## src/rtl/bpc_block_seq.sv

```systemverilog
// bpc_block_seq
//   Sequences words from an upstream source into fixed-size BPC blocks for
//   the downstream DBP/DBX encoder. Normal traffic is passed straight
//   through. On a flush request, the current partial block is completed with
//   zero pad words. The sequencer then waits for the encoder to go idle and
//   sends the encoder a single-cycle flush pulse.
//
// Parameters
//   BLOCK_SIZE  words per BPC block (power of two, >= 2); ebpc_pkg default 8
//   DATA_W      word width; ebpc_pkg default 8
//
// Ports
//   clk_i       clock, rising edge
//   rst_ni      asynchronous active-low reset
//   data_i      upstream word (signed; carried opaquely)
//   vld_i       upstream valid
//   rdy_o       upstream ready
//   flush_i     flush request, single-cycle pulse
//   data_o      word to encoder
//   vld_o       encoder-side valid
//   rdy_i       encoder ready
//   flush_o     flush to encoder, one-cycle pulse
//   enc_idle_i  encoder holds no partial block
//   idle_o      sequencer and encoder both empty
//   pad_cnt_o   saturating count of pad words inserted since reset
module bpc_block_seq #(
    parameter int unsigned BLOCK_SIZE = 8,
    parameter int unsigned DATA_W     = 8
) (
    input  logic              clk_i,
    input  logic              rst_ni,
    input  logic [DATA_W-1:0] data_i,
    input  logic              vld_i,
    output logic              rdy_o,
    input  logic              flush_i,
    output logic [DATA_W-1:0] data_o,
    output logic              vld_o,
    input  logic              rdy_i,
    output logic              flush_o,
    input  logic              enc_idle_i,
    output logic              idle_o,
    output logic [15:0]       pad_cnt_o
);

    localparam int unsigned POS_W = $clog2(BLOCK_SIZE);

    typedef enum logic [2:0] {
        IDLE,
        PASS,
        PAD,
        DRAIN,
        FLUSH
    } state_e;

    state_e            state_q, state_d;
    logic [POS_W-1:0]  pos_q, pos_d;
    logic [15:0]       pad_cnt_q, pad_cnt_d;
    logic              hs;

    // Datapath muxing. vld_o is chosen by state only, never by rdy_i.
    always_comb begin
        data_o = data_i;
        vld_o  = vld_i;
        rdy_o  = rdy_i;
        unique case (state_q)
            PAD: begin
                data_o = '0;
                vld_o  = 1'b1;
                rdy_o  = 1'b0;
            end
            DRAIN, FLUSH: begin
                data_o = '0;
                vld_o  = 1'b0;
                rdy_o  = 1'b0;
            end
            default: ;
        endcase
    end

    assign hs        = vld_o & rdy_i;
    assign flush_o   = (state_q == FLUSH);
    assign idle_o    = (state_q == IDLE) && (pos_q == '0) && enc_idle_i;
    assign pad_cnt_o = pad_cnt_q;

    always_comb begin
        // BLOCK_SIZE is a power of two, so the natural wrap of pos is the
        // block boundary.
        pos_d     = hs ? pos_q + 1'b1 : pos_q;
        state_d   = state_q;
        pad_cnt_d = pad_cnt_q;
        unique case (state_q)
            IDLE, PASS: begin
                // A word accepted alongside the flush counts before the pad
                // decision, hence the test on pos_d rather than pos_q.
                if (flush_i) begin
                    state_d = (pos_d != '0) ? PAD : DRAIN;
                end else if (hs) begin
                    state_d = (pos_d == '0) ? IDLE : PASS;
                end
            end
            PAD: begin
                if (hs) begin
                    if (pad_cnt_q != 16'hFFFF) begin
                        pad_cnt_d = pad_cnt_q + 16'd1;
                    end
                    if (pos_d == '0) begin
                        state_d = DRAIN;
                    end
                end
            end
            DRAIN: begin
                if (enc_idle_i) begin
                    state_d = FLUSH;
                end
            end
            FLUSH: begin
                state_d = IDLE;
            end
            default: begin
                state_d = IDLE;
            end
        endcase
    end

    always_ff @(posedge clk_i or negedge rst_ni) begin
        if (!rst_ni) begin
            state_q   <= IDLE;
            pos_q     <= '0;
            pad_cnt_q <= '0;
        end else begin
            state_q   <= state_d;
            pos_q     <= pos_d;
            pad_cnt_q <= pad_cnt_d;
        end
    end

endmodule
```

## config.mk

```make
export PLATFORM = ihp-sg13g2
export DESIGN_NAME = bpc_block_seq
export DESIGN_NICKNAME = d
export VERILOG_FILES = /design/src/rtl/bpc_block_seq.sv
export SDC_FILE = /design/constraint.sdc
export NUM_CORES = 1
export LEC_CHECK = 0
export ABC_AREA = 0
export BUFFER_PORTS_ARGS = -buffer_cell sg13g2_buf_2
export CAP_MARGIN = 10
export CORE_AREA = 18 18 81 84
export DETAILED_ROUTE_END_ITERATION = 10
export DIE_AREA = 0 0 99 102
export GPL_TIMING_DRIVEN = 0
export PLACE_DENSITY = 0.83
export SKIP_CTS_REPAIR_TIMING = 1
export SYNTH_ARGS = -nofsm -noshare
export SYNTH_HDL_FRONTEND = slang
export SYNTH_SLANG_ARGS = --single-unit
```

## constraint.sdc

```tcl
create_clock -name clk_i -period 2.9 [get_ports clk_i]
set_clock_uncertainty 0.15 [all_clocks]
set_input_delay 0.29 -clock clk_i [delete_from_list [all_inputs] [get_ports clk_i]]
set_output_delay 0.29 -clock clk_i [all_outputs]
set_load 0.02 [all_outputs]
```

# Yosys cells after proc, flatten, opt, wreduce, memory -nomap -nowiden

Index checks and enable logic that the tools add are counted.
Widths: inputs -> output; s select.

Register bits after elaboration: 22
Bits of input ports: 14

Multiplexer cells: 12
Bitwise operators: 1
Reductions and logical operators: 11
Equality and inequality tests: 9
Add/subtract/negate cells: 2

Operator list:

| kind                  | count |
|---|---|
| $mux 3                | 6 |
| $add 16x1->16 const B | 1 |
| $ne 16x16->1 const B  | 1 |
| $logic_not 3->1       | 3 |
| $pmux 3 s3            | 1 |
| $mux 8                | 1 |
| $eq 3x2->1 const B    | 2 |
| $ne 2x2->1 const B    | 3 |
| $reduce_and 4->1      | 1 |
| $reduce_or 2->1       | 2 |
| $add 3x1->3 const B   | 1 |
| $eq 3x1->1 const B    | 1 |
| $eq 3x3->1 const B    | 1 |
| $mux 1                | 3 |
| $ne 3x3->1 const B    | 1 |
| $reduce_and 3->1      | 1 |
| $reduce_bool 3->1     | 1 |
| $reduce_or 3->1       | 1 |
| $logic_and 1x1->1     | 2 |
| $pmux 1 s2            | 1 |
| $and 1x1->1           | 1 |

# Logic depth before layout (Yosys ltp)

Gate-level depths: netlist of the first run.

Depth after elaboration: 10
Mapped depth: 5

# Worst setup path after synthesis of the first run

No wires, ideal clock.

Path kind: register to register
From: register pad_cnt_q[2], in the netlist pad_cnt_o[2]
To: register pad_cnt_q[10], in the netlist pad_cnt_o[10]
Setup slack: 1.453 ns
Period minus slack after synthesis: 1.447 ns
Data arrival time: 1.172 ns
Required time: 2.625 ns
Stages on the path, launching flop included: 6
Cell sequence: dfrbpq_1 and4_1 nand4_1 nor3_2 nand4_1 xnor2_1

Word-level cells in the longest chain between the ends: 2

RTL lines:

| what                                                  | RTL line | source |
|---|---|---|
| from (decl)                                           | 57       | `logic [15:0] pad_cnt_q, pad_cnt_d;` |
| from (signal assigned)                                | 133      | `pad_cnt_q <= pad_cnt_d;` |
| branches (longest 2 deep; another with $add 16x1->16) | -        |  |

Parallel ways; which one is timed is not known.
A chain may end at the register's enable or synchronous reset.

# Final worst setup path of the first run

From: register state_q[1]
To: register pad_cnt_q[10], in the netlist pad_cnt_o[10]

Word-level cells in the longest chain between the ends: 5

RTL lines:

| what                                     | RTL line | source |
|---|---|---|
| from (decl)                              | 55       | `state_e state_q, state_d;` |
| from (signal assigned)                   | 131      | `state_q <= state_d;` |
| $eq 3x3->1 or $eq 3x2->1 (tied branches) | 65       | `unique case (state_q)` |
| $reduce_or 2->1                          | -        |  |
| $pmux 1 s2                               | 65       |  |
| $and 1x1->1                              | 80       | `assign hs = vld_o & rdy_i;` |
| $reduce_and 3->1 (no line) (*)           | -        |  |

Every way passes the cells marked *; elsewhere a longest branch is shown, timed or not.

==> flow_summary_export.csv, run 1 <==
group,metric,value,unit
sta,final-setup-viol-count,0,
logic_synthesis,synth_cell_type_count,22,
floorplanning,die_boundary_width,99,um
setup_path,critPathTopFamily,"simple AND/OR/NAND/NOR gates",
detailed_routing,finalWirelength,4250,um
logic_synthesis,synth_warnings,1,
global_routing,grt_antenna_before_repair,0,
clocking,cts.reportedPaths.clkPinSlew,0.06,ns
clocking,cts_made_buffers,5,
final_layout,area_growth_syn_to_layout,22.2,%
logic_synthesis,ys_ff_latch,22,
sta,max_freq,601,MHz
detailed_routing,wl_per_cell,23.6,um
logic_synthesis,synth.yosys.seq_area_share,51.5,%
sta,worstMarginPinSlew,0.372,ns
sta,maxSlewHeadroom,85.2,%
logic_synthesis,syn_nets,141,
setup_path,cpPeakStageDelay,0.37,ns
setup_path,timing.rr.end,"pad_cnt_o[10]$_DFFE_PN0P_",
clocking,cts-htree-levels,2,
setup_path,cp_data_required_time,2.83,ns
global_routing,use_metal2,15.8,%
logic_synthesis,syn_inst,127,
hold_path,hold_end,"state_q[2]$_DFFE_PN0P_",
logic_synthesis,synth_comb_area_leader,"simple AND/OR/NAND/NOR gates",
sta,endpoints_failing_hold,0,
clocking,cts-root-buf,"sg13g2_buf_2",
global_routing,global_route.usage.metal4,0.470,%
clocking,cts_max_path_buffers,2,
detailed_routing,1st_pass_router_iterations,4,
placed_design,io_buffer_count,41,
setup_path,rrSetupSlack,1.24,ns
global_routing,grt_usage,6.04,%
clocking,cts.sinks,22,
setup_path,startpoint_type,"flop",
sta,final_min_period_over_clock_period,57.3,%
setup_path,worstPathCellList,"nor2b_2 -> nand4_1 -> nor3_2 -> nand4_1 -> xnor2_1",
sta,post-route-min-period,1.66,ns
clocking,tritoncts,"done",
pwr,power_per_cell_area,381,nW/um2
sta,grt_setup_unrepaired,"false",
hold_path,hold_start,"enc_idle_i",
global_routing,busiest_layer,"Metal2",
setup_path,critical_path_arrival,1.60,ns
hold_path,worstHoldPathCells,3,
placed_design,placedCellCount,173,
hold_path,hold_path_class,"in2reg",
global_routing,grt_start_max_net_pins,9,
placed_design,gp_congestion,0.490,
final_layout,post_route_cells_drive_above_1_share,26.7,%
detailed_routing,dr_vias_cell,5.97,
final_layout,number_of_cells_in_the_finished_layout_apart_from_fillers,180,
global_routing,grt_util_metal3,8.66,%
final_layout,diodes,0,
global_routing,first_global_vias,1082,
detailed_routing,vias,1075,
setup_path,critical_path.slowest_cell,"sg13g2_nand4_1",
floorplanning,initial_cell_density_of_the_core,52.2,%
logic_synthesis,synthesis.area,2090,um2
setup_path,count_of_buffer_and_inverter_cells_on_the_critical_path,0,
setup_path,r2r.worst_path.cells,5,
setup_path,timing_worst_setup_path_type,"reg2reg",
sta,setup-tns-final,0,ns
setup_path,crit_path_max_fanout,8,
detailed_routing,detail-route-antenna-nets,0,
detailed_routing,drcViolationCount,0,
setup_path,endpoint_kind,"flop",
logic_synthesis,synth.avg_cell_area,16.5,um2
floorplanning,nWellTaps,0,
logic_synthesis,synthXorXnorAreaFrac,7.63,%
sta,final-max-slew-violation-count,0,
detailed_routing,drt_iter0_markers,70,
logic_synthesis,synth_mux_area_share,0.867,%
status,status,"finished clean",
final_layout,commonest_cells_after_routing_fill_and_taps_aside,"sg13g2_buf_2 (46), sg13g2_dfrbpq_1 (22), sg13g2_nor2_1 (15), sg13g2_nand2_1 (13), sg13g2_and2_1 (12)",
pwr,power.leakage,103,nW
floorplanning,die_area,10100,um2
setup_path,most_frequent_cell_on_the_critical_path,"sg13g2_nand4_1",
floorplanning,number_of_top_level_design_ports,42,
sta,drv_fanout,0,
pwr,peak_vdd_ir,2.91,mV
global_routing,first_pass_grt_wire_length,6620,um
floorplanning,rows,17,
job,max_cap_violations,0,
setup_path,rr_startpoint,"state_q[1]$_DFFE_PN0P_",
placed_design,hpwl,3480,um
logic_synthesis,synth_compound_gate_area_share,8.41,%
clocking,worst_skew_pair.late_latency,0.20,ns
floorplanning,fp.dieH,102,um
final_layout,leading_cell_type_in_the_layout_fill_and_taps_excluded,"sg13g2_buf_2",
global_routing,grt_overflow,0,
final_layout,net_total_in_the_final_layout,194,
floorplanning,coreArea,4010,um2
logic_synthesis,yosys.area_share.simple,30.3,%
[stage by stage]
step / cell area (um2) / util, % / total power, mW / setup WS (ns) / hold slack [ns]
6_report: 2560 / 63.8 / 0.975 / 1.24 / 0.136
2_1_floorplan: 2090 / - / 0.762 / 1.45 / 0.120
3_3_place_gp: 2460 / 61.4 / 0.868 / 1.29 / 0.133
5_1_grt: 2560 / 63.8 / 1.03 / 1.13 / 0.131
4_1_cts: 2560 / 63.8 / 0.981 / 1.25 / 0.130
3_5_place_dp: 2500 / 62.4 / 0.885 / 1.27 / 0.144
[worst max-delay path by stage]
| stage | depth (start not counted) | from | slack (ns) | endpoint |
|---|---|---|---|---|
| 2_1_floorplan | 5 | pad_cnt_o[2]$_DFFE_PN0P_ | 1.45 | pad_cnt_o[10]$_DFFE_PN0P_ |
| 3_3_place_gp | 5 | state_q[1]$_DFFE_PN0P_ | 1.29 | pad_cnt_o[10]$_DFFE_PN0P_ |
| 3_5_place_dp | 5 | state_q[1]$_DFFE_PN0P_ | 1.27 | pad_cnt_o[10]$_DFFE_PN0P_ |
| 4_1_cts | 5 | state_q[1]$_DFFE_PN0P_ | 1.25 | pad_cnt_o[10]$_DFFE_PN0P_ |
| 5_1_grt | 5 | state_q[1]$_DFFE_PN0P_ | 1.13 | pad_cnt_o[10]$_DFFE_PN0P_ |
| 6_report | 5 | state_q[1]$_DFFE_PN0P_ | 1.24 | pad_cnt_o[10]$_DFFE_PN0P_ |
[state kept, by name, indices dropped and copies added, names as in the netlist]
| name | count |
|---|---|
| pad_cnt_o | 16 |
| pos_q | 3 |
| state_q | 3 |
[tightest hold or removal path, delay by kind of cell]
| kind | cells | cell delay, ns |
|---|---|---|
| and+or+nand+nor | 2 | 0.10 |
| buffers and inverters | 1 | 0.06 |
[report_power, final]
part / internal (mW) / switching [mW]
Sequential: 0.511 / 0.0547
Clock: 0.0365 / 0.0621
Combinational: 0.134 / 0.177
[area by class of cell]
type                       count  area [um2]
clock buffer                   5        45.4
sequential                    22        1080
clock inverter                 2        10.9
multi-input combinational    100         987
inverter                       5        27.2
fill                         214        1450
timing repair buffer          46         408
[cell families after synthesis]
group | after synthesis
xor+xnor | 11
flops | 22
simple gates | 70
mux | 1
buf+inv | 5
compound gates | 18
[cell usage after synthesis]
cell type	count	area, um2
sg13g2_and4_1	3	43.5
sg13g2_nor4_1	3	32.7
sg13g2_nor3_1	6	54.4
sg13g2_nand2_1	13	94.3
sg13g2_nor2b_1	4	36.3
sg13g2_a21oi_1	10	90.7
sg13g2_and2_1	12	109
sg13g2_a21o_1	2	25.4
sg13g2_dfrbpq_1	22	1080
sg13g2_nor2_1	15	109
sg13g2_nand2b_1	2	18.1
sg13g2_nor2b_2	1	12.7
sg13g2_xnor2_1	7	102
sg13g2_mux2_1	1	18.1
sg13g2_a22oi_1	3	32.5
sg13g2_nor3_2	1	16.3
sg13g2_nand4_1	5	54.4
sg13g2_inv_1	5	27.2
sg13g2_o21ai_1	3	27.2
sg13g2_xor2_1	4	58.1
sg13g2_and3_1	2	25.4
sg13g2_nand3_1	3	27.2
[per-layer routing]
metal	wire length, um	vias up
Metal5	0	-
Metal4	182	0
Metal2	2300	484
Metal3	1760	28
Metal1	-	563
Power figures use the tool's default switching activity.
==> run 2, diff against run 1 <==
CORE_AREA = not set   (was 18 18 81 84)
CORE_UTILIZATION = 51   (was not set)
DIE_AREA = not set   (was 0 0 99 102)
PLACE_DENSITY = 0.8   (was 0.83)
clock period = 1.69 ns   (was 2.9 ns; I/O delays follow)
==> run 2 against run 1 <==
  * Power increased by 75%
  * Sequential power increased by 72%
  * Critical path type unchanged
  * Cell area increased by 1.8%
  * Highest routed layer unchanged
  * Largest power group unchanged
  * Die area decreased by 2.9%
  * Critical path depth increased by 1
  * Critical endpoint unchanged
==> flow_summary_export.csv, run 2 (same netlist as run 1, synthesis figures left out) <==
group,metric,value,unit
pwr,power.sequential.fraction,57.3,%
setup_path,crit_path_max_fanout,8,
sta,endpoints_failing_hold,0,
setup_path,count_of_buffer_and_inverter_cells_on_the_critical_path,1,
final_layout,number_of_flip_flops_under_the_largest_register_name,16,
sta,worstMarginPinSlew,0.275,ns
sta,whs,0.0507,ns
clocking,cts.reportedPaths.clkPinSlew,0.07,ns
sta,maxSlewHeadroom,89.0,%
placed_design,io_buffer_count,41,
floorplanning,rows,16,
detailed_routing,finalWirelength,4400,um
sta,grt_setup_unrepaired,"false",
final_layout,area_growth_syn_to_layout,24.5,%
setup_path,cp_data_required_time,1.63,ns
detailed_routing,drcViolationCount,0,
floorplanning,number_of_top_level_design_ports,42,
global_routing,grt_usage,6.54,%
floorplanning,die_area,9810,um2
setup_path,critical_path_arrival,1.44,ns
pwr,switching_share,31.1,%
floorplanning,nWellTaps,0,
pwr,peak_vdd_ir,3.90,mV
detailed_routing,dr_vias_cell,6.10,
sta,fin_ws,0.191,ns
floorplanning,initial_cell_density_of_the_core,54.6,%
setup_path,timing_worst_setup_path_type,"reg2reg",
pwr,power.leakage,93.2,nW
pwr,net-switching-power,528,uW
hold_path,hold_path_class,"in2reg",
clocking,cts_made_buffers,5,
global_routing,first_global_vias,1043,
setup_path,critical_path.slowest_cell,"sg13g2_dfrbpq_1",
pwr,power.combinational.fraction,32.2,%
final_layout,diodes,0,
pwr,power_per_cell_area,654,nW/um2
sta,post-route-min-period,1.50,ns
final_layout,stdcell_area,2600,um2
sta,drv_fanout,0,
status,status,"finished clean",
global_routing,first_pass_grt_wire_length,6810,um
clocking,worst_skew_pair.late_latency,0.20,ns
setup_path,most_frequent_cell_on_the_critical_path,"sg13g2_nand4_1",
final_layout,leading_cell_type_in_the_layout_fill_and_taps_excluded,"sg13g2_buf_2",
detailed_routing,vias,1129,
final_layout,post_route_cells_drive_above_1_share,26.5,%
placed_design,gp_congestion,0.499,
placed_design,hpwl,3540,um
placed_design,placedInstanceArea,2500,um2
detailed_routing,1st_pass_router_iterations,4,
sta,final-setup-viol-count,0,
setup_path,endpoint_kind,"flop",
clocking,cts-htree-levels,2,
detailed_routing,wl_per_cell,23.8,um
placed_design,place_ws,0.0415,ns
job,max_cap_violations,0,
sta,final_min_period_over_clock_period,88.7,%
sta,final-max-slew-violation-count,0,
setup_path,startpoint_type,"flop",
final_layout,commonest_cells_after_routing_fill_and_taps_aside,"sg13g2_buf_2 (47), sg13g2_dfrbpq_1 (22), sg13g2_nor2_1 (15), sg13g2_nand2_1 (13), sg13g2_and2_1 (12)",
setup_path,cpPeakStageDelay,0.27,ns
global_routing,grt_antenna_before_repair,0,
final_layout,net_total_in_the_final_layout,199,
clocking,cts-root-buf,"sg13g2_buf_2",
setup_path,worstPathCellList,"nor2b_2 -> nand4_1 -> buf_2 -> nor3_2 -> nand4_1 -> xnor2_1",
global_routing,grt_start_max_net_pins,9,
floorplanning,coreArea,3830,um2
detailed_routing,drt_iter0_markers,92,
sta,max_freq,667,MHz
setup_path,critPathTopFamily,"simple AND/OR/NAND/NOR gates",
floorplanning,fp.dieH,99.0,um
clocking,cts_max_path_buffers,2,
detailed_routing,detail-route-antenna-nets,0,
clocking,tritoncts,"done",
global_routing,grt_overflow,0,
sta,setup-tns-final,0,ns
clocking,cts.sinks,22,
pwr,internal-power,1.17,mW
pwr,clock_power_share,10.5,%
floorplanning,die_boundary_width,99.0,um
## run 2: changes by cell type in the layout (fill, tap and decap cells not counted)
cell | previous run | this run
sg13g2_buf_1 | 5 | 8
sg13g2_buf_2 | 46 | 47
sg13g2_dlygate4sd3_1 | 0 | 1
## run 2: path summary, 6_finish.rpt
path / from / end / slack [ns] / cells after the start
max: state_q[1]$_DFFE_PN0P_ / pad_cnt_o[10]$_DFFE_PN0P_ / 0.19 / 6
min: flush_i / state_q[0]$_DFFE_PN0P_ / 0.05 / 4
max reg2reg: state_q[1]$_DFFE_PN0P_ / pad_cnt_o[10]$_DFFE_PN0P_ / 0.19 / 6
min reg2reg: pad_cnt_o[5]$_DFFE_PN0P_ / pad_cnt_o[5]$_DFFE_PN0P_ / 0.17 / 1
max in group asynchronous: rst_ni / pos_q[1]$_DFF_PN0_ / 0.98 / 3
min in group asynchronous: rst_ni / state_q[2]$_DFFE_PN0P_ / 0.11 / 2
## run 2: worst register-to-register path: stages, from the launching register on
cell and delay, ns:
sg13g2_dfrbpq_1 0.27, sg13g2_nor2b_2 0.21, sg13g2_nand4_1 0.12, sg13g2_buf_2 0.12, sg13g2_nor3_2 0.22, sg13g2_nand4_1 0.18
sg13g2_xnor2_1 0.12
## run 2: layout make-up
class,instances,area [um2]
sequential,22,1080
multi-input combinational,100,987
inverter,5,27.2
timing repair buffer,51,455
fill,181,1230
clock inverter,2,10.9
clock buffer,5,45.4
## run 2: metal layers
layer   wire length [um]  track usage, %  vias up
Metal3              2040            10.0       46
Metal1                 -               -      570
Metal4               201               0        0
Metal2              2160            17.0      513
Metal5                 0               0        -
## run 2: per-stage QoR
step	std cells	total power, mW	util (%)
after detailed placement	173	1.53	65.2
after global routing	185	1.79	67.9
final	185	1.70	67.9
after floorplan	127	1.31	-
after CTS	180	1.70	66.7
after global placement	168	1.49	64.3
## run 2: power groups by stage
stage / Sequential [mW] / Combinational (mW) / Clock [mW]
6_report: 0.976 / 0.548 / 0.178
5_1_grt: 0.992 / 0.600 / 0.202
4_1_cts: 0.976 / 0.544 / 0.181
3_5_place_dp: 0.990 / 0.541 / 0
3_3_place_gp: 0.980 / 0.509 / 0
2_1_floorplan: 1.00 / 0.306 / 0
==> run 3, diff against run 2 <==
CORE_UTILIZATION = 52   (was 51)
CTS_BUF_LIST = sg13g2_buf_4   (was not set)
GPL_ROUTABILITY_DRIVEN = 0   (was not set)
PLACE_DENSITY = 0.81   (was 0.8)
SLEW_MARGIN = 20   (was not set)
==> run 3 against run 2 <==
  * Die area shrank 1.2%
  * Global-route usage is 0.42 points lower
  * Critical path type unchanged
  * Core utilization rose by 0.66 points
  * Sequential power rose by 0.6%
  * Count of clock-buffer cells in the layout unchanged
  * Cell count is 1.1% lower
  * Critical path depth did not move
  * Routed wire length down 5.1%
  * Critical endpoint unchanged
  * Flip-flop and latch count stayed put
  * Register-to-register slack about the same
  * Combinational power is 2% lower
==> flow_summary_export.csv, run 3 (same netlist as run 1, synthesis figures left out) <==
group,metric,value,unit
pwr,power.sequential.fraction,56.4,%
detailed_routing,vias,1104,
pwr,net-switching-power,516,uW
final_layout,seqCellArea,1080,um2
detailed_routing,dr_wl_metal4,88,um
setup_path,cp_data_required_time,1.61,ns
hold_path,worstHoldPathCells,3,
setup_path,cpPeakStageDelay,0.26,ns
final_layout,number_of_cells_in_the_finished_layout_apart_from_fillers,183,
global_routing,use_metal2,15.5,%
floorplanning,rows,16,
global_routing,grt_start_max_net_pins,9,
pwr,switching_share,29.6,%
sta,drv_fanout,0,
hold_path,hold_path_class,"in2reg",
floorplanning,coreArea,3800,um2
setup_path,critical_path_depth,6,
sta,maxSlewHeadroom,89.3,%
placed_design,hpwl,3440,um
setup_path,timing_worst_setup_path_type,"reg2reg",
detailed_routing,drcViolationCount,0,
hold_path,hold_end,"state_q[2]$_DFFE_PN0P_",
clocking,cts-htree-levels,2,
setup_path,critical_path_arrival,1.42,ns
pwr,internal-power,1.23,mW
setup_path,critPathTopFamily,"simple AND/OR/NAND/NOR gates",
setup_path,timing.rr.end,"pad_cnt_o[10]$_DFFE_PN0P_",
setup_path,endpoint_kind,"flop",
global_routing,grt_usage,6.12,%
sta,final-max-slew-violation-count,0,
clocking,cts.sinks,22,
detailed_routing,routedLengthmetal2,2190,um
global_routing,first_global_vias,1071,
global_routing,grt_antenna_before_repair,0,
detailed_routing,dr_wl_metal3,1900,um
sta,endpoints_failing_hold,0,
global_routing,global_route.usage.metal4,0,%
setup_path,r2r.worst_path.cells,6,
final_layout,diodes,0,
detailed_routing,wl_per_cell,22.8,um
global_routing,first_pass_grt_wire_length,6560,um
final_layout,net_total_in_the_final_layout,197,
final_layout,leading_cell_type_in_the_layout_fill_and_taps_excluded,"sg13g2_buf_2",
detailed_routing,dr_vias_cell,6.03,
pwr,power_per_cell_area,668,nW/um2
final_layout,area_growth_syn_to_layout,24.7,%
placed_design,io_buffer_count,41,
setup_path,crit_path_max_fanout,8,
pwr,total_power,1.74,mW
pwr,power.combinational.fraction,30.9,%
sta,worstMarginPinSlew,0.269,ns
detailed_routing,detail-route-antenna-nets,0,
floorplanning,fp.dieH,98.4,um
sta,setup-tns-final,0,ns
hold_path,hold_start,"enc_idle_i",
floorplanning,die_boundary_width,98.4,um
clocking,cts_max_path_buffers,2,
final_layout,multi_input_comb_area,987,um2
setup_path,count_of_buffer_and_inverter_cells_on_the_critical_path,1,
clocking,tritoncts,"done",
floorplanning,nWellTaps,0,
sta,final-setup-viol-count,0,
clocking,cts-root-buf,"sg13g2_buf_4",
setup_path,critical_path.slowest_cell,"sg13g2_dfrbpq_1",
sta,post-route-min-period,1.49,ns
pwr,clock_power_share,12.7,%
global_routing,busiest_layer,"Metal2",
sta,final_min_period_over_clock_period,88.4,%
clocking,worst_skew_pair.late_latency,0.19,ns
floorplanning,die_area,9690,um2
setup_path,most_frequent_cell_on_the_critical_path,"sg13g2_nand4_1",
global_routing,grt_overflow,0,
setup_path,worstPathCellList,"nor2b_2 -> nand4_1 -> buf_2 -> nor3_2 -> nand4_1 -> xnor2_1",
final_layout,post_route_cells_drive_above_1_share,27.3,%
final_layout,layout.filler_cells,183,
setup_path,rr_startpoint,"state_q[1]$_DFFE_PN0P_",
floorplanning,initial_cell_density_of_the_core,55.0,%
global_routing,grt_util_metal3,9.74,%
clocking,cts_made_buffers,5,
pwr,power.leakage,89.6,nW
setup_path,rrSetupSlack,0.20,ns
sta,max_freq,669,MHz
job,max_cap_violations,0,
final_layout,number_of_flip_flops_under_the_largest_register_name,16,
pwr,peak_vdd_ir,4.12,mV
floorplanning,number_of_top_level_design_ports,42,
detailed_routing,1st_pass_router_iterations,4,
detailed_routing,finalWirelength,4180,um
sta,grt_setup_unrepaired,"false",
final_layout,commonest_cells_after_routing_fill_and_taps_aside,"sg13g2_buf_2 (43), sg13g2_dfrbpq_1 (22), sg13g2_nor2_1 (15), sg13g2_nand2_1 (13), sg13g2_and2_1 (12)",
placed_design,placedCellCount,173,
detailed_routing,drt_iter0_markers,55,
clocking,cts.reportedPaths.clkPinSlew,0.04,ns
setup_path,startpoint_type,"flop",
status,status,"finished clean",
==> run 3: cell count changes in the layout (fill, tap and decap cells not counted), sizes merged <==
cell         change
buf              -1
dlygate4sd3      -1
==> run 3: power by group through the flow <==
stage               logic (mW)  registers [mW]  clock network, mW
global placement         0.512           0.980                  0
CTS                      0.539           0.980              0.228
floorplan                0.306            1.00                  0
detailed placement       0.537           0.989                  0
global route             0.585           0.995              0.255
finish                   0.539           0.982              0.221
==> run 3: worst max path at each step <==
| stage | startpoint | to | slack [ns] |
|---|---|---|---|
| after floorplan | pad_cnt_o[2]$_DFFE_PN0P_ | pad_cnt_o[10]$_DFFE_PN0P_ | 0.24 |
| after detailed placement | state_q[1]$_DFFE_PN0P_ | pad_cnt_o[10]$_DFFE_PN0P_ | 0.02 |
| final | state_q[1]$_DFFE_PN0P_ | pad_cnt_o[10]$_DFFE_PN0P_ | 0.20 |
| after global routing | state_q[1]$_DFFE_PN0P_ | pad_cnt_o[10]$_DFFE_PN0P_ | 0.13 |
| after global placement | state_q[1]$_DFFE_PN0P_ | pad_cnt_o[10]$_DFFE_PN0P_ | 0.06 |
| after CTS | state_q[1]$_DFFE_PN0P_ | pad_cnt_o[10]$_DFFE_PN0P_ | 0.007 |
==> run 3: through the flow <==
step                util, %  hold WS, ns  worst slack, ns  cell area, um2
floorplan                 -        0.116            0.243            2090
global placement       64.8        0.134           0.0637            2460
detailed placement     65.7        0.138           0.0181            2500
CTS                    67.9       0.0165          0.00714            2580
global route           68.6       0.0178            0.135            2610
finish                 68.6       0.0255            0.196            2610
==> run 3: final cells by class <==
class	instances	share of cell area, %
Clock inverter	2	0.417
Clock buffer	5	2.78
Timing Repair Buffer	49	16.6
Sequential cell	22	41.3
Inverter	5	1.04
Multi-Input combinational cell	100	37.8
==> run 3: worst register-to-register path, stage delays in order (launching register included) <==
cell             delay [ns]
sg13g2_dfrbpq_1        0.26
sg13g2_nor2b_2         0.22
sg13g2_nand4_1         0.12
sg13g2_buf_2           0.12
sg13g2_nor3_2          0.21
sg13g2_nand4_1         0.19
sg13g2_xnor2_1         0.11
==> run 3: metal layers <==
metal / up-vias / share of wire [%]
Metal2: 507 / 52
Metal5: - / 0
Metal3: 27 / 46
Metal1: 570 / -
Metal4: 0 / 2.1
